`src/rtl/ifetch_pkg.sv`:
```
// Shared types and constants for the instruction fetch unit.
// Latency: none (declarations only).
// Backpressure: n/a.
package ifetch_pkg;

    localparam logic [31:0] PC_STEP          = 32'd4;
    localparam int          FETCH_FIFO_DEPTH = 2;
    localparam int          CNT_W            = $clog2(FETCH_FIFO_DEPTH + 1);
    localparam int          PTR_W            = $clog2(FETCH_FIFO_DEPTH);

    typedef struct packed {
        logic [31:0] pc;
        logic [31:0] instr;
    } fetch_entry_t;

    function automatic logic [31:0] word_align(input logic [31:0] addr);
        return addr & ~32'h3;
    endfunction

endpackage

```
`src/rtl/ifetch_unit_if.sv`:
```
// Fetch-side bundle: icache read port, redirect input and decode handshake.
// Latency: none (wires only).
// Backpressure: decode stalls via instrReady; the cache port has none.
interface ifetch_unit_if;

    logic [31:0] iCacheReadAddr;
    logic [31:0] iCacheReadData;
    logic        redirectValid;
    logic [31:0] redirectPc;
    logic        instrValid;
    logic [31:0] instrData;
    logic [31:0] instrPc;
    logic        instrReady;

    // master is the fetch unit, slave is the cache/redirect/decode environment
    modport master (
        output iCacheReadAddr,
        input  iCacheReadData,
        input  redirectValid,
        input  redirectPc,
        output instrValid,
        output instrData,
        output instrPc,
        input  instrReady
    );

    modport slave (
        input  iCacheReadAddr,
        output iCacheReadData,
        output redirectValid,
        output redirectPc,
        input  instrValid,
        input  instrData,
        input  instrPc,
        output instrReady
    );

endinterface

```
`src/rtl/fetch_skid_fifo.sv`:
```
// Two-entry {pc, instr} buffer absorbing the icache's 1-cycle read latency.
// Latency: push visible at head the cycle after the push edge.
// Backpressure: none internally; the issuer guarantees no push when full.
module fetch_skid_fifo
    import ifetch_pkg::*;
(
    input  logic             clk,
    input  logic             rst_n,
    input  logic             push,
    input  fetch_entry_t     push_dat,
    input  logic             pop,
    input  logic             flush,
    output logic [CNT_W-1:0] count,
    output fetch_entry_t     head
);

    fetch_entry_t           mem [FETCH_FIFO_DEPTH];
    logic [PTR_W-1:0]       wr_ptr;
    logic [PTR_W-1:0]       rd_ptr;

    // Storage is reset too so the head reads as zero out of reset.
    always_ff @(posedge clk or negedge rst_n) begin
        if (!rst_n) begin
            for (int i = 0; i < FETCH_FIFO_DEPTH; i++) begin
                mem[i] <= '0;
            end
            wr_ptr <= '0;
            rd_ptr <= '0;
            count  <= '0;
        end else if (flush) begin
            wr_ptr <= '0;
            rd_ptr <= '0;
            count  <= '0;
        end else begin
            if (push) begin
                mem[wr_ptr] <= push_dat;
                wr_ptr      <= wr_ptr + 1'b1;
            end
            if (pop) begin
                rd_ptr <= rd_ptr + 1'b1;
            end
            case ({push, pop})
                2'b10:   count <= count + 1'b1;
                2'b01:   count <= count - 1'b1;
                default: count <= count;
            endcase
        end
    end

    assign head = mem[rd_ptr];

    a_no_overflow: assert property (@(posedge clk) disable iff (!rst_n)
        !(push && !pop && !flush && (count == CNT_W'(FETCH_FIFO_DEPTH))));

endmodule

```
`src/rtl/ifetch_unit.sv`:
```
// Instruction fetch: issues word-aligned icache reads and hands words to decode.
// Latency: issue to instrValid is 2 cycles; redirect target valid 2 cycles later.
// Backpressure: instrReady low buffers up to 2 words, then issue stalls.
module ifetch_unit
    import ifetch_pkg::*;
#(
    parameter logic [31:0] RESET_PC = 32'h0000_0000
)(
    input  logic          clk,
    input  logic          rst_n,
    ifetch_unit_if.master bus
);

    localparam int OCC_W = CNT_W + 1;

    logic [31:0]      fetch_pc;
    logic             inflight;
    logic [31:0]      inflight_pc;
    logic [CNT_W-1:0] fifo_count;
    fetch_entry_t     fifo_head;
    fetch_entry_t     push_dat;
    logic             push;
    logic             pop;
    logic             issue;
    logic [OCC_W-1:0] occ;

    assign bus.iCacheReadAddr = bus.redirectValid ? word_align(bus.redirectPc) : fetch_pc;

    // A redirect hides the stale head and squashes the response arriving now.
    assign bus.instrValid = (fifo_count != '0) & ~bus.redirectValid;
    assign pop            = bus.instrValid & bus.instrReady;
    assign push           = inflight & ~bus.redirectValid;

    // Occupancy after this cycle's pop, counting the request still in the cache.
    assign occ   = OCC_W'(fifo_count) + OCC_W'(inflight) - OCC_W'(pop);
    assign issue = bus.redirectValid | (occ < OCC_W'(FETCH_FIFO_DEPTH));

    assign push_dat.pc    = inflight_pc;
    assign push_dat.instr = bus.iCacheReadData;

    always_ff @(posedge clk or negedge rst_n) begin
        if (!rst_n) begin
            fetch_pc    <= word_align(RESET_PC);
            inflight    <= 1'b0;
            inflight_pc <= '0;
        end else if (issue) begin
            fetch_pc    <= bus.iCacheReadAddr + PC_STEP;
            inflight    <= 1'b1;
            inflight_pc <= bus.iCacheReadAddr;
        end else begin
            inflight    <= 1'b0;
        end
    end

    fetch_skid_fifo u_fifo (
        .clk      (clk),
        .rst_n    (rst_n),
        .push     (push),
        .push_dat (push_dat),
        .pop      (pop),
        .flush    (bus.redirectValid),
        .count    (fifo_count),
        .head     (fifo_head)
    );

    assign bus.instrData = fifo_head.instr;
    assign bus.instrPc   = fifo_head.pc;

endmodule

```
`src/flat_wrapper.sv`:
```
// flat-port wrapper written by rule: the top's interface ports become plain ports
module ifetch_unit_flat import ifetch_pkg::*;
#(
    parameter logic [31:0] RESET_PC = 32'h0000_0000
)
  (clk, rst_n, bus_iCacheReadAddr, bus_iCacheReadData, bus_redirectValid, bus_redirectPc, bus_instrValid, bus_instrData, bus_instrPc, bus_instrReady);
  ifetch_unit_if bus_i ();
  input  logic clk;
  input  logic rst_n;
  output wire logic [$bits(bus_i.iCacheReadAddr)-1:0] bus_iCacheReadAddr;
  input wire logic [$bits(bus_i.iCacheReadData)-1:0] bus_iCacheReadData;
  input wire logic [$bits(bus_i.redirectValid)-1:0] bus_redirectValid;
  input wire logic [$bits(bus_i.redirectPc)-1:0] bus_redirectPc;
  output wire logic [$bits(bus_i.instrValid)-1:0] bus_instrValid;
  output wire logic [$bits(bus_i.instrData)-1:0] bus_instrData;
  output wire logic [$bits(bus_i.instrPc)-1:0] bus_instrPc;
  input wire logic [$bits(bus_i.instrReady)-1:0] bus_instrReady;
  assign bus_iCacheReadAddr = bus_i.iCacheReadAddr;
  assign bus_i.iCacheReadData = bus_iCacheReadData;
  assign bus_i.redirectValid = bus_redirectValid;
  assign bus_i.redirectPc = bus_redirectPc;
  assign bus_instrValid = bus_i.instrValid;
  assign bus_instrData = bus_i.instrData;
  assign bus_instrPc = bus_i.instrPc;
  assign bus_i.instrReady = bus_instrReady;
  ifetch_unit #(.RESET_PC(RESET_PC)) u_core (.clk(clk), .rst_n(rst_n), .bus(bus_i));
endmodule
```
`config.mk`:
```
export PLATFORM = ihp-sg13g2
export DESIGN_NAME = ifetch_unit_flat
export DESIGN_NICKNAME = d
export VERILOG_FILES = /design/src/rtl/ifetch_pkg.sv /design/src/rtl/ifetch_unit_if.sv /design/src/rtl/fetch_skid_fifo.sv /design/src/rtl/ifetch_unit.sv /design/src/flat_wrapper.sv
export SDC_FILE = /design/constraint.sdc
export NUM_CORES = 1
export LEC_CHECK = 0
export ABC_CLOCK_PERIOD_IN_PS = 2600
export BUFFER_PORTS_ARGS = -buffer_cell sg13g2_buf_2
export CAP_MARGIN = 20
export CORE_ASPECT_RATIO = 0.6
export CORE_MARGIN = 20
export CORE_UTILIZATION = 25
export CTS_CLUSTER_SIZE = 6
export DETAILED_ROUTE_END_ITERATION = 12
export MAX_ROUTING_LAYER = Metal4
export PLACE_DENSITY_LB_ADDON = 0.1
export SYNTH_ARGS = -nofsm -noshare
export SYNTH_HDL_FRONTEND = slang
export SYNTH_SLANG_ARGS = --single-unit
```
`constraint.sdc`:
```
create_clock -name clk -period 2.6 [get_ports clk]
set_input_delay 0.52 -clock clk [delete_from_list [all_inputs] [get_ports clk]]
set_output_delay 0.52 -clock clk [all_outputs]
set_load 0.005 [all_outputs]
```
; Word-level counts from Yosys, hierarchy flattened
; Cells that the tools add are included.
[word_totals]
ff_bits = 197
input_bits = 68
output_inout_bits = 97
elab_cells = 50
[op_classes]
add_sub_neg = 7
magnitude_cmp = 4
n_eq_ne = 2
mux = 14
bitwise = 7
reduce_logical = 6
[op_table]
columns = operator, count
row1 = $mux W64, 4
row2 = $bwmux W128, 1
row3 = $demux W64 S1, 1
row4 = $add A32 B3 Y32 const B, 1
row5 = $mux W32, 1
row6 = $reduce_bool A2 Y1, 3
row7 = $mux W1, 5
row8 = $ge A2 B2 Y1 const B, 2
row9 = $not A1 Y2, 2
row10 = $pmux W2 S2, 1
row11 = $add A2 B1 Y3, 1
row12 = $and A1 B1 Y1, 3
row13 = $lt A3 B2 Y1 const B, 1
row14 = $reduce_bool A3 Y1, 1
row15 = $sub A3 B1 Y3, 1
row16 = $add A1 B1 Y1 const B, 2
row17 = $add A2 B1 Y2 const B, 1
row18 = $eq A2 B1 Y1 const B, 1
row19 = $eq A2 B2 Y1 const B, 1
row20 = $lt A2 B1 Y1 const B, 1
row21 = $mux W2, 1
row22 = $reduce_and A2 Y1, 1
row23 = $sub A2 B1 Y2 const B, 1
row24 = $logic_and A1 B1 Y1, 1
row25 = 2 further kinds, 2

; Longest topological paths before layout
; Gate-level depths: netlist of run 1.
[depth]
word_depth = 7
depth_mapped = 10
mapped_depth_nobuf = 6

; Cells and area by module
; From an unflattened synthesis of run 1, not the netlist that was laid out.
[hier_totals]
hier_cells = 717
hier_area_um2 = 17077.0
[by_module_without_submodules]
columns = mod, instances, cells_each, area_each_um2, seq_area_each_um2
row1 = fetch_skid_fifo, 1, 363, 10855.5, 6466.5
row2 = ifetch_unit, 1, 354, 6221.5, 3086.3

; Worst setup path before layout of run 1
; Ideal clock, no wire load.
[synth_path]
path_type = input -> output
startpoint = in bus_redirectValid
endpoint = out bus_instrValid
arrival_ns = 1.243
t_required_ns = 2.080
slack_ns = 0.837
path_stages = 7
path_buffers = 6
path_cell_list = buf_8 buf_8 buf_8 buf_4 buf_2 buf_1 nor2_1
[synth_between]
elab_chain_len = 2
[synth_rtl]
columns = element, line_no
row1 = from (decl), flat_wrapper.sv:12  ; input wire logic [$bits(bus_i.redirectValid)-1:0] bus_redirectValid;
row2 = $not A1 Y1 (no line), -
row3 = $and A1 B1 Y1, ifetch_unit.sv:30  ; assign bus.instrValid = (fifo_count != '0) & ~bus.redirectValid;
row4 = to (decl), flat_wrapper.sv:14  ; output wire logic [$bits(bus_i.instrValid)-1:0] bus_instrValid;
; Every way passes these cells.

; Final worst setup path of run 1
[layout_path]
startpoint = in bus_redirectValid
endpoint = out bus_iCacheReadAddr[27]
[layout_between]
elab_chain_len = 1
[layout_rtl]
columns = element, line_no
row1 = $mux W32, ifetch_unit.sv:27  ; assign bus.iCacheReadAddr = bus.redirectValid ? word_align(bus.redirectPc) : fetch_pc;
row2 = to (decl), flat_wrapper.sv:10  ; output wire logic [$bits(bus_i.iCacheReadAddr)-1:0] bus_iCacheReadAddr;
; Every way passes these cells.

==> impl_metrics.env, run 1 <==
export IMPL_n_antenna_cell=0
export IMPL_p_int_w=0.00887
export IMPL_hold_path_class="reg -> reg"
export IMPL_sequential_power_share_pct=50.1
export IMPL_vias=5921
export IMPL_drv_cap=0
export IMPL_rsz0062_at_grt="false"
export IMPL_category_of_the_most_critical_setup_path="in -> out"
export IMPL_start_util_pct=25.8
export IMPL_switching_share_pct=18.7
export IMPL_floorplan_die_width_um=372
export IMPL_nNetsFinal=1027
export IMPL_timing_slew_headroom_pct=86.4
export IMPL_fp_dieArea_um2=88800
export IMPL_worst_clock_skew_ns=0.00639
export IMPL_final_core_util_pct=32.1
export IMPL_drv_fanout=1
export IMPL_finalWorstPathRequiredPeriod_ns=2.09
export IMPL_floorplan_row_count=51
export IMPL_ctsResizeCount=0
export IMPL_tritoncts_num_buffers=49
export IMPL_max_slew_worst_pin_slew_ns=0.340
export IMPL_drt_vias_per_instance=6.17
export IMPL_cts_sinks=195
export IMPL_detailedRoute_firstIterationViolations=226
export IMPL_worstPathArrival_ns=1.57
export IMPL_numPlacedInstances=908
export IMPL_final_min_period_over_clock_period_pct=80.5
export IMPL_r2r_slack_ns=0.99
export IMPL_syn_inst=696
export IMPL_worst_ep_required_time_ns=2.08
export IMPL_fin_cells=960
export IMPL_replace_congestion=0.591
export IMPL_boundaryPins=165
export IMPL_max_slew_vio_count=0
export IMPL_master_of_the_slowest_instance_on_the_critical_path="mux2_1"
export IMPL_total_power_divided_by_cell_area_nw_per_um2=532
export IMPL_grt_pass1_vias=6985
export IMPL_grt_max_degree=17
export IMPL_run_status="finished, violations left"
export IMPL_tap_cells=0
export IMPL_post_synthesis_average_cell_area_um2=23.7
export IMPL_detail_route_wl_per_cell_um=37.9
export IMPL_syn_to_final_growth_pct=24.4
export IMPL_grt_antenna_before_repair=0
export IMPL_cts_root_buf="buf_16"
export IMPL_first_pass_drt_iterations=4
export IMPL_switching_power_w=0.00204
export IMPL_crit_path_start_kind="input port"
export IMPL_layout_drive_gt1_share_pct=25.0
export IMPL_worstPathCellList="buf_2 > buf_2 > buf_4 > buf_1 > buf_1 > mux2_1 > buf_2"
export IMPL_drt_drc_violations_left=0
export IMPL_clockPowerShare_pct=35.3
export IMPL_violations="max-fanout violations"
export IMPL_syn_num_nets=764
export IMPL_tritoncts="built"
export IMPL_end_kind="primary output"
export IMPL_grt_usage_pct=7.50
export IMPL_pre_cts_slack_ns=0.263
export IMPL_cts_setup_buffers=0
export IMPL_power_leakage_nw=2860
export IMPL_die_height_um=239
export IMPL_timing_final_hold_violations=0
export IMPL_max_stage_delay_ns=0.20
export IMPL_sum_of_negative_setup_slack_ns=0
export IMPL_globalRouteOverflowTotal=0
export IMPL_yosys_warnings=1
export IMPL_cts_max_path_buffers=3
export IMPL_finalWirelength_um=36400
export IMPL_synthesis_area_um2=16500
export IMPL_worst_skew_pair_late_latency_ns=0.30
export IMPL_core_area_um2=63800
export IMPL_hold_buffers=0
export IMPL_cts_reportedPaths_clkPinSlew_ns=0.02
export IMPL_cts_htree_levels=5
export IMPL_ys_ff_latch=195
export IMPL_timing_critical_path_fanout_max=8
export IMPL_ir_drop_uv=4880
export IMPL_finalSetupViolations=0
export IMPL_post_dp_hpwl_um=28300
export IMPL_setup_ws_ns=0.506
export IMPL_timing_fmax_mhz=478
export IMPL_critPathMostFrequentCell="buf_2"
export IMPL_yosysSeqAreaShare_pct=57.9
export IMPL_power_share_combinational_pct=14.6
export IMPL_io_buffers=162
export IMPL_antenna_left=0
export IMPL_grt_first_pass_wirelength_um=54200
export IMPL_synth_cell_type_count=30
export IMPL_report_power_total_w=0.0109
## power by group through the flow
stage	sequential, W	combinational (W)	clock [W]
global route	0.00555	0.00178	0.00404
detailed placement	0.00550	0.00165	0
finish	0.00547	0.00159	0.00385
floorplan	0.00539	0.00101	0
CTS	0.00548	0.00166	0.00390
global placement	0.00552	0.00165	0
## flip-flops by register name (all words and copies together) (netlist names)
name                  count
u_core.u_fifo.mem       128
u_core.inflight_pc       32
u_core.u_fifo.count       2
u_core.u_fifo.rd_ptr      1
u_core.inflight           1
u_core.fetch_pc          30
u_core.u_fifo.wr_ptr      1
## layout make-up
cell class,instances,area [µm²]
Inverter,9,49.0
Timing Repair Buffer,265,2300
Sequential cell,195,9550
Clock buffer,49,2220
Multi-Input combinational cell,439,6370
Clock inverter,3,16.3
Fill cell,4093,43300
## cells in the final DEF, fill, tap and decap left out, types with 9 or more instances in the layout
cell type,Yosys,routed
nand3_1,14,14
nor2_1,9,9
dfrbpq_1,195,195
inv_1,9,12
a21oi_1,10,10
xnor2_1,16,16
nand2_1,49,49
o21ai_1,42,42
buf_16,0,49
buf_1,22,82
mux2_1,245,245
buf_2,23,177
## synthesized netlist by cell type
| cell | number | area share, % |
|---|---|---|
| nor2_1 | 9 | 0.40 |
| buf_4 | 5 | 0.44 |
| a21o_1 | 5 | 0.39 |
| xnor2_1 | 16 | 1.4 |
| buf_1 | 22 | 0.97 |
| nand2b_2 | 1 | 0.088 |
| a21oi_1 | 10 | 0.55 |
| nand2b_1 | 4 | 0.22 |
| nor2_2 | 1 | 0.066 |
| nor4_2 | 4 | 0.53 |
| a221oi_1 | 1 | 0.088 |
| o21ai_1 | 42 | 2.3 |
| nand2_1 | 49 | 2.2 |
| buf_2 | 23 | 1.3 |
| and2_1 | 2 | 0.11 |
| nand4_1 | 5 | 0.33 |
| nor2b_1 | 4 | 0.22 |
| nor4_1 | 1 | 0.066 |
| or2_1 | 3 | 0.17 |
| buf_8 | 3 | 0.43 |
| a22oi_1 | 2 | 0.13 |
| mux2_1 | 245 | 27 |
| nor3_1 | 3 | 0.17 |
| nand3b_1 | 6 | 0.46 |
| inv_1 | 9 | 0.30 |
| dfrbpq_1 | 195 | 58 |
| and4_1 | 2 | 0.18 |
| nor3_2 | 2 | 0.20 |
| xor2_1 | 8 | 0.70 |
| nand3_1 | 14 | 0.77 |
## cells by family (layout without fill, tap and decap cells)
kind of cell    count (synthesis)  in the layout  share of synthesized area, %
flops                         195            195                          57.9
compound gates                 60             60                          3.47
buf+inv                        62            326                          3.40
xor+xnor                       24             24                          2.11
mux                           245            245                          27.0
simple gates                  110            110                          6.12
## path summary, 6_finish.rpt
kind / startpoint / to / cells past startpoint
max: bus_redirectValid / bus_iCacheReadAddr[27] / 7
min: u_core.fetch_pc[25]$_DFFE_PN0P_ / u_core.fetch_pc[25]$_DFFE_PN0P_ / 2
max reg2reg: u_core.inflight$_DFF_PN0_ / u_core.fetch_pc[15]$_DFFE_PN0P_ / 8
min reg2reg: u_core.fetch_pc[25]$_DFFE_PN0P_ / u_core.fetch_pc[25]$_DFFE_PN0P_ / 2
max in group asynchronous: rst_n / u_core.u_fifo.mem[49]$_DFFE_PN0P_ / 4
min in group asynchronous: rst_n / u_core.u_fifo.mem[58]$_DFFE_PN0P_ / 1
## worst max-delay path: cells and delay by family
kind,cells,cell delay [ns]
buf+inv,6,0.85
mux,1,0.20
## per-stage QoR
stage	hold slack, ns	instance area (µm²)
after floorplan	0.262	16500
after global placement	0.272	18300
after detailed placement	0.276	18300
after CTS	0.283	20500
after global routing	0.295	20500
final	0.278	20500
## per-layer routing
| layer | routed length (µm) | GRT usage (%) | up-vias |
|---|---|---|---|
| Metal1 | - | - | 3135 |
| Metal2 | 18900 | 12.2 | 2779 |
| Metal3 | 17500 | 9.74 | 7 |
| Metal4 | 27 | 0 | 0 |
| Metal5 | 0 | - | - |
(Power assumes the default switching activity.)
==> run 2, diff against run 1 <==
--- a/config.mk
+++ b/config.mk
@@ -5,7 +5,8 @@
 export SDC_FILE = /design/constraint.sdc
 export NUM_CORES = 1
 export LEC_CHECK = 0
-export ABC_CLOCK_PERIOD_IN_PS = 2600
+export ABC_AREA = 1
+export ABC_CLOCK_PERIOD_IN_PS = 1750
 export BUFFER_PORTS_ARGS = -buffer_cell sg13g2_buf_2
 export CAP_MARGIN = 20
 export CORE_ASPECT_RATIO = 0.6
==> constraint.sdc (replaced) <==
create_clock -name clk -period 1.75 [get_ports clk]
set_input_delay 0.35 -clock clk [delete_from_list [all_inputs] [get_ports clk]]
set_output_delay 0.35 -clock clk [all_outputs]
set_load 0.005 [all_outputs]
==> run 2 against run 1 <==
Compared with the run above: the flow finishes with violations (max-fanout violations, negative setup slack); global-route usage is 0.27 points higher; routed wire length rose by 4.0%; count of clock-buffer cells in the layout unchanged; setup slack got worse by 0.63 ns; final area grew 8.0%; sequential cell count unchanged; non-clock buffer count increased by 133; total power grew 79%; clock skew increased by 0.0068 ns; register-to-register slack got worse by 1.1 ns; combinational power rose to 2.8 times the previous value; critical path type is now reg -> reg.
==> impl_metrics.env, run 2 <==
export IMPL_run_status="finished, violations left"
export IMPL_violations="max-fanout violations, negative setup slack"
export IMPL_total_power_divided_by_cell_area_nw_per_um2=879
export IMPL_die_height_um=239
export IMPL_timing_slew_headroom_pct=89.7
export IMPL_holdCritStartpoint="bus_iCacheReadData[14]"
export IMPL_fp_dieArea_um2=89000
export IMPL_cts_reportedPaths_clkPinSlew_ns=0.02
export IMPL_syn_inst=989
export IMPL_finalSetupViolations=7
export IMPL_io_buffers=162
export IMPL_vias=7388
export IMPL_sum_of_negative_setup_slack_ns=-0.636
export IMPL_worst_ep_required_time_ns=1.93
export IMPL_yosysSeqAreaShare_pct=57.8
export IMPL_first_pass_drt_iterations=4
export IMPL_timing_final_hold_violations=0
export IMPL_floorplan_die_width_um=372
export IMPL_antenna_left=0
export IMPL_syn_num_nets=1057
export IMPL_cell_with_the_most_instances_after_synthesis="nand2_1"
export IMPL_post_synth_main_area_contributors="dfrbpq_1 58%, o21ai_1 10%, nand2_1 9.4%"
export IMPL_start_util_pct=25.9
export IMPL_yosys_area_top_type="dfrbpq_1"
export IMPL_timing_hold_worst_endpoint="u_core.u_fifo.mem[14]$_DFFE_PN0P_"
export IMPL_cts_root_buf="buf_16"
export IMPL_worst_r2r_endpoint="u_core.fetch_pc[26]$_DFFE_PN0P_"
export IMPL_tritoncts_num_buffers=49
export IMPL_crit_path_start_kind="flop"
export IMPL_r2r_slack_ns=-0.13
export IMPL_highest_count_cells_in_the_layout_ignoring_fill_and_taps="208 x nand2_1, 194 x dfrbpq_1, 193 x buf_2"
export IMPL_grt_antenna_before_repair=0
export IMPL_grt_pass1_vias=8311
export IMPL_timing_critical_path_fanout_max=3
export IMPL_whs_ns=0.243
export IMPL_registers_top_by_ff_count="u_core.u_fifo.mem"
export IMPL_globalRouteOverflowTotal=0
export IMPL_worst_hold_path_num_cells=3
export IMPL_hold_buffers=0
export IMPL_synth_cell_type_count=25
export IMPL_worstPathArrival_ns=2.06
export IMPL_layout_drive_gt1_share_pct=23.3
export IMPL_end_kind="flop"
export IMPL_worst_r2r_path_depth=15
export IMPL_worst_clock_skew_ns=0.0132
export IMPL_detailedRoute_firstIterationViolations=246
export IMPL_grt_max_degree=17
export IMPL_setup_ws_ns=-0.127
export IMPL_dpl_instance_area_um2=19700
export IMPL_max_slew_vio_count=0
export IMPL_yosys_warnings=1
export IMPL_final_common_cell="nand2_1"
export IMPL_tritoncts="built"
export IMPL_post_synthesis_average_cell_area_um2=16.7
export IMPL_finalWorstPathRequiredPeriod_ns=1.88
export IMPL_dominant_synthesized_flop_cell="dfrbpq_1"
export IMPL_nNetsFinal=1447
export IMPL_drt_vias_per_instance=5.35
export IMPL_finalWirelength_um=37800
export IMPL_synth_top_cell_area_share_pct=57.8
export IMPL_replace_congestion=0.588
export IMPL_finalInstanceArea_um2=22200
export IMPL_pre_cts_slack_ns=-0.522
export IMPL_worst_skew_pair_late_latency_ns=0.30
export IMPL_floorplan_row_count=51
export IMPL_cts_sinks=195
export IMPL_grt_first_pass_wirelength_um=58100
export IMPL_rsz0062_at_grt="true"
export IMPL_post_dp_hpwl_um=29700
export IMPL_max_slew_worst_pin_slew_ns=0.259
export IMPL_synth_top_cells_by_count="214 x nand2_1, 195 x dfrbpq_1, 182 x o21ai_1, 121 x inv_1, 64 x mux2_1"
export IMPL_category_of_the_most_critical_setup_path="reg -> reg"
export IMPL_final_core_util_pct=34.6
export IMPL_r2r_start="u_core.fetch_pc[11]$_DFFE_PN0P_"
export IMPL_power_leakage_nw=2760
export IMPL_cts_htree_levels=5
export IMPL_syn_to_final_growth_pct=34.0
export IMPL_core_area_um2=63900
export IMPL_ir_drop_uv=13800
export IMPL_final_min_period_over_clock_period_pct=107
export IMPL_synthesis_area_um2=16500
export IMPL_grt_usage_pct=7.77
export IMPL_drt_drc_violations_left=0
export IMPL_tap_cells=0
export IMPL_largest_registers="u_core.u_fifo.mem x128, u_core.inflight_pc x32, u_core.fetch_pc x30"
export IMPL_boundaryPins=165
export IMPL_timing_fmax_mhz=533
export IMPL_detail_route_wl_per_cell_um=27.4
export IMPL_drv_fanout=1
export IMPL_ys_ff_latch=195
export IMPL_cts_max_path_buffers=3
export IMPL_drv_cap=0
export IMPL_largest_register_ffs=128
export IMPL_hold_path_class="in -> reg"
export IMPL_n_antenna_cell=0
## run 2: changes by cell type in the layout (fill, tap and decap cells not counted), sizes merged, moves of 12 or more
cell / change
inv: +113
mux2: -181
o21ai: +140
nand2: +170
nor2: +38
nand2b: +12
buf: +133
a21oi: +25
## run 2: worst max path at each step
| stage | startpoint | endpoint | slack (ns) | cells after the start |
|---|---|---|---|---|
| floorplan | bus_redirectValid | u_core.fetch_pc[30]$_DFFE_PN0P_ | -0.33 | 15 |
| global placement | bus_redirectValid | u_core.fetch_pc[30]$_DFFE_PN0P_ | -0.45 | 16 |
| detailed placement | bus_redirectValid | u_core.fetch_pc[31]$_DFFE_PN0P_ | -0.52 | 16 |
| CTS | u_core.fetch_pc[2]$_DFFE_PN0P_ | u_core.fetch_pc[30]$_DFFE_PN0P_ | -0.21 | 14 |
| global route | u_core.fetch_pc[11]$_DFFE_PN0P_ | u_core.fetch_pc[29]$_DFFE_PN0P_ | -0.35 | 15 |
| finish | u_core.fetch_pc[11]$_DFFE_PN0P_ | u_core.fetch_pc[26]$_DFFE_PN0P_ | -0.13 | 15 |
## run 2: layout make-up
cell class | count | area (µm²)
Clock inverter | 3 | 16.3
Timing Repair Buffer | 398 | 3830
Sequential cell | 195 | 9550
Clock buffer | 49 | 2220
Multi-Input combinational cell | 613 | 5850
Inverter | 122 | 675
Fill cell | 4172 | 41800
## run 2: cells by family after synthesis
kind of cell,after synthesis,synth area share [%]
buffers and inverters,181,7.15
DFF,195,57.8
xor gates and xnor gates,12,1.05
muxes,64,7.02
and+or+nand+nor,316,14.8
AOI/OAI and AO/OA,221,12.2
## run 2: power breakdown
part	internal, W	switching (W)	total (W)
Combinational	0.00227	0.00224	0.00451
Sequential	0.00868	0.000574	0.00926
Clock	0.00406	0.00165	0.00571
Total	0.0150	0.00446	0.0195
## run 2: repair_timing
action / 4_1_cts / 5_1_grt
setup buffers: 17 / 6
endpoints found under the setup margin: 53 / 62
pin swaps: 10 / 13
gates resized for setup: 13 / 15
## run 2: stage by stage
step	std cells	power, W
6_report	1380	0.0195
5_1_grt	1380	0.0206
2_1_floorplan	989	0.0115
3_3_place_gp	1312	0.0140
3_5_place_dp	1314	0.0139
4_1_cts	1382	0.0197
## run 2: layer usage
layer | global-route usage, % | up-vias | wire length, µm
Metal1 | - | 4134 | -
Metal3 | 9.73 | 12 | 17500
Metal4 | 0 | 0 | 49
Metal2 | 13.1 | 3242 | 20300
Metal5 | - | - | 0
## run 2: critical path, cell delays in order (launching register included)
cell	delay [ns]
dfrbpq_1	0.18
inv_2	0.04
o21ai_1	0.16
nand2_2	0.09
nor2_2	0.05
nand4_1	0.17
nor3_2	0.17
nand4_1	0.18
nor3_2	0.14
nand4_1	0.13
buf_4	0.11
buf_1	0.07
nand2_2	0.05
buf_1	0.08
a21oi_2	0.03
a21o_1	0.10
==> run 3, diff against run 2 <==
--- a/config.mk
+++ b/config.mk
@@ -6,7 +6,7 @@
 export NUM_CORES = 1
 export LEC_CHECK = 0
 export ABC_AREA = 1
-export ABC_CLOCK_PERIOD_IN_PS = 1750
+export ABC_CLOCK_PERIOD_IN_PS = 1900
 export BUFFER_PORTS_ARGS = -buffer_cell sg13g2_buf_2
 export CAP_MARGIN = 20
 export CORE_ASPECT_RATIO = 0.6
==> constraint.sdc (replaced) <==
create_clock -name clk -period 1.9 [get_ports clk]
set_input_delay 0.38 -clock clk [delete_from_list [all_inputs] [get_ports clk]]
set_output_delay 0.38 -clock clk [all_outputs]
set_load 0.005 [all_outputs]
==> run 3 against run 2 <==
Compared with the run above: the flow still finishes with violations (max-fanout violations, negative setup slack); clock skew up 0.011 ns; clock power is 8.1% lower; sequential share of layout area barely moved; final cell count rose by 1.4%; final area is 0.12% higher; register-to-register slack better by 0.17 ns; setup slack better by 0.12 ns; global-route usage up 0.23 points; via count rose by 3.2%; core utilization barely moved; largest cell class unchanged.
==> impl_metrics.env, run 3 (same netlist as run 2, synthesis figures left out) <==
export IMPL_run_status="finished, violations left"
export IMPL_violations="max-fanout violations, negative setup slack"
export IMPL_layout_drive_gt1_share_pct=22.1
export IMPL_drt_vias_per_instance=5.45
export IMPL_whs_ns=0.271
export IMPL_syn_to_final_growth_pct=34.1
export IMPL_antenna_left=0
export IMPL_clockPowerShare_pct=29.3
export IMPL_max_slew_worst_pin_slew_ns=0.263
export IMPL_grt_antenna_before_repair=0
export IMPL_critPathTopFamily="simple AND/OR/NAND/NOR gates"
export IMPL_finalWirelength_um=38700
export IMPL_largest_registers="u_core.u_fifo.mem x128, u_core.inflight_pc x32, u_core.fetch_pc x30"
export IMPL_cp_num_cells=18
export IMPL_boundaryPins=165
export IMPL_max_slew_vio_count=0
export IMPL_power_leakage_nw=2750
export IMPL_grt_max_degree=17
export IMPL_p_int_w=0.0138
export IMPL_n_antenna_cell=0
export IMPL_grt_first_pass_wirelength_um=60200
export IMPL_timing_critical_path_fanout_max=8
export IMPL_floorplan_row_count=51
export IMPL_ir_drop_uv=12700
export IMPL_total_power_divided_by_cell_area_nw_per_um2=807
export IMPL_floorplan_die_width_um=372
export IMPL_largest_register_ffs=128
export IMPL_grt_pass1_vias=8714
export IMPL_switching_power_w=0.00413
export IMPL_first_pass_drt_iterations=4
export IMPL_vias=7625
export IMPL_globalRouteOverflowTotal=0
export IMPL_drv_cap=0
export IMPL_worst_ep_required_time_ns=2.08
export IMPL_tritoncts_num_buffers=49
export IMPL_cts_htree_levels=5
export IMPL_max_stage_delay_ns=0.16
export IMPL_numPlacedInstances=1314
export IMPL_critPathBufInv=6
export IMPL_fp_dieArea_um2=89000
export IMPL_worstPathArrival_ns=2.08
export IMPL_timing_slew_headroom_pct=89.5
export IMPL_worst_skew_pair_late_latency_ns=0.31
export IMPL_registers_top_by_ff_count="u_core.u_fifo.mem"
export IMPL_detail_route_wl_per_cell_um=27.7
export IMPL_crit_path_start_kind="input port"
export IMPL_switching_share_pct=23.1
export IMPL_nNetsFinal=1466
export IMPL_tritoncts="built"
export IMPL_final_min_period_over_clock_period_pct=100
export IMPL_post_dp_hpwl_um=30400
export IMPL_core_area_um2=63900
export IMPL_critPathMostFrequentCell="nor3_2"
export IMPL_setup_ws_ns=-0.00274
export IMPL_finalWorstPathRequiredPeriod_ns=1.90
export IMPL_worstPathCellList="buf_8 > buf_8 > buf_8 > nand2_1 > nor2b_2 > nor3_2 > nand4_1 > buf_1 > nor3_2 > nand4_1 > buf_2 > nor3_2 > nand4_1 > buf_4 > nor3_2 > nand3_1 > nand2_1 > nand2_2"
export IMPL_master_of_the_slowest_instance_on_the_critical_path="nand4_1"
export IMPL_fin_cells=1399
export IMPL_cts_reportedPaths_clkPinSlew_ns=0.02
export IMPL_rsz0062_at_grt="true"
export IMPL_grt_usage_pct=8.01
export IMPL_cts_root_buf="buf_16"
export IMPL_replace_congestion=0.591
export IMPL_final_common_cell="nand2_1"
export IMPL_hold_path_class="in -> reg"
export IMPL_timing_final_hold_violations=0
export IMPL_timing_fmax_mhz=526
export IMPL_cts_sinks=195
export IMPL_die_height_um=239
export IMPL_highest_count_cells_in_the_layout_ignoring_fill_and_taps="208 x nand2_1, 194 x buf_2, 192 x dfrbpq_1"
export IMPL_end_kind="flop"
export IMPL_worst_r2r_path_depth=16
export IMPL_category_of_the_most_critical_setup_path="in -> reg"
export IMPL_cts_max_path_buffers=3
export IMPL_start_util_pct=25.9
export IMPL_io_buffers=162
export IMPL_worst_hold_path_num_cells=3
export IMPL_worst_clock_skew_ns=0.0244
export IMPL_detailedRoute_firstIterationViolations=295
export IMPL_sequential_power_share_pct=47.7
export IMPL_drt_drc_violations_left=0
export IMPL_hold_buffers=0
export IMPL_tap_cells=0
export IMPL_finalSetupViolations=1
export IMPL_power_share_combinational_pct=23.0
export IMPL_drv_fanout=1
export IMPL_sum_of_negative_setup_slack_ns=-0.00274
run 3: changes by cell type in the layout (fill, tap and decap cells not counted), moves of 3 or more:
cell | previous run | this run
buf_8 | 19 | 22
buf_4 | 34 | 13
buf_1 | 151 | 188
nor2_2 | 2 | 5
nor2_1 | 46 | 43
run 3: final timing paths:
path                                                       to                          startpoint  slack (ns)
setup / recovery              u_core.fetch_pc[30]$_DFFE_PN0P_                   bus_redirectValid      -0.003
hold / removal              u_core.u_fifo.mem[29]$_DFFE_PN0P_              bus_iCacheReadData[29]        0.27
setup reg to reg              u_core.fetch_pc[30]$_DFFE_PN0P_      u_core.fetch_pc[3]$_DFFE_PN0P_        0.04
hold reg to reg            u_core.u_fifo.mem[106]$_DFFE_PN0P_  u_core.u_fifo.mem[106]$_DFFE_PN0P_        0.28
max in group asynchronous     u_core.fetch_pc[21]$_DFFE_PN0P_                               rst_n        0.98
min in group asynchronous   u_core.u_fifo.mem[62]$_DFFE_PN0P_                               rst_n        0.51
run 3: stage by stage:
| step | setup slack (ns) | total power, W | area (µm²) | utilization (%) |
|---|---|---|---|---|
| finish | -0.00274 | 0.0179 | 22200 | 34.7 |
| global placement | -0.303 | 0.0128 | 19600 | 30.6 |
| detailed placement | -0.415 | 0.0128 | 19600 | 30.6 |
| CTS | -0.0288 | 0.0181 | 22100 | 34.6 |
| global route | -0.199 | 0.0189 | 22200 | 34.7 |
| floorplan | -0.212 | 0.0106 | 16500 | - |
run 3: repair_timing:
action                     4_1_cts  5_1_grt
pin swaps                        9       18
setup endpoints to repair       13       37
gates cloned                     0        0
setup buffers                   31       10
gates resized for setup         18       15
run 3: tightest hold or removal path: cells and delay by family:
kind	cells	cell delay, ns
buffers and inverters	2	0.10
AO/OA/AOI/OAI	1	0.06
run 3: layer usage:
layer,track usage [%],wire length (µm),share of wire (%),vias to the layer above
Metal1,-,-,-,4168
Metal4,0,33,0.085,0
Metal5,-,0,0,-
Metal3,10.1,17800,46,15
Metal2,13.5,20900,54,3442
run 3: power by group through the flow:
stage	sequential [W]	clock (W)	combinational, W
floorplan	0.00838	0	0.00219
global placement	0.00859	0	0.00421
detailed placement	0.00858	0	0.00420
CTS	0.00855	0.00533	0.00427
global route	0.00868	0.00552	0.00474
finish	0.00853	0.00525	0.00411
run 3: cell type report:
type | instances | area, µm²
Fill cell | 4179 | 41800
Sequential cell | 195 | 9560
Multi-Input combinational cell | 613 | 5870
Timing Repair Buffer | 417 | 3830
Clock buffer | 49 | 2220
Inverter | 122 | 680
Clock inverter | 3 | 16.3
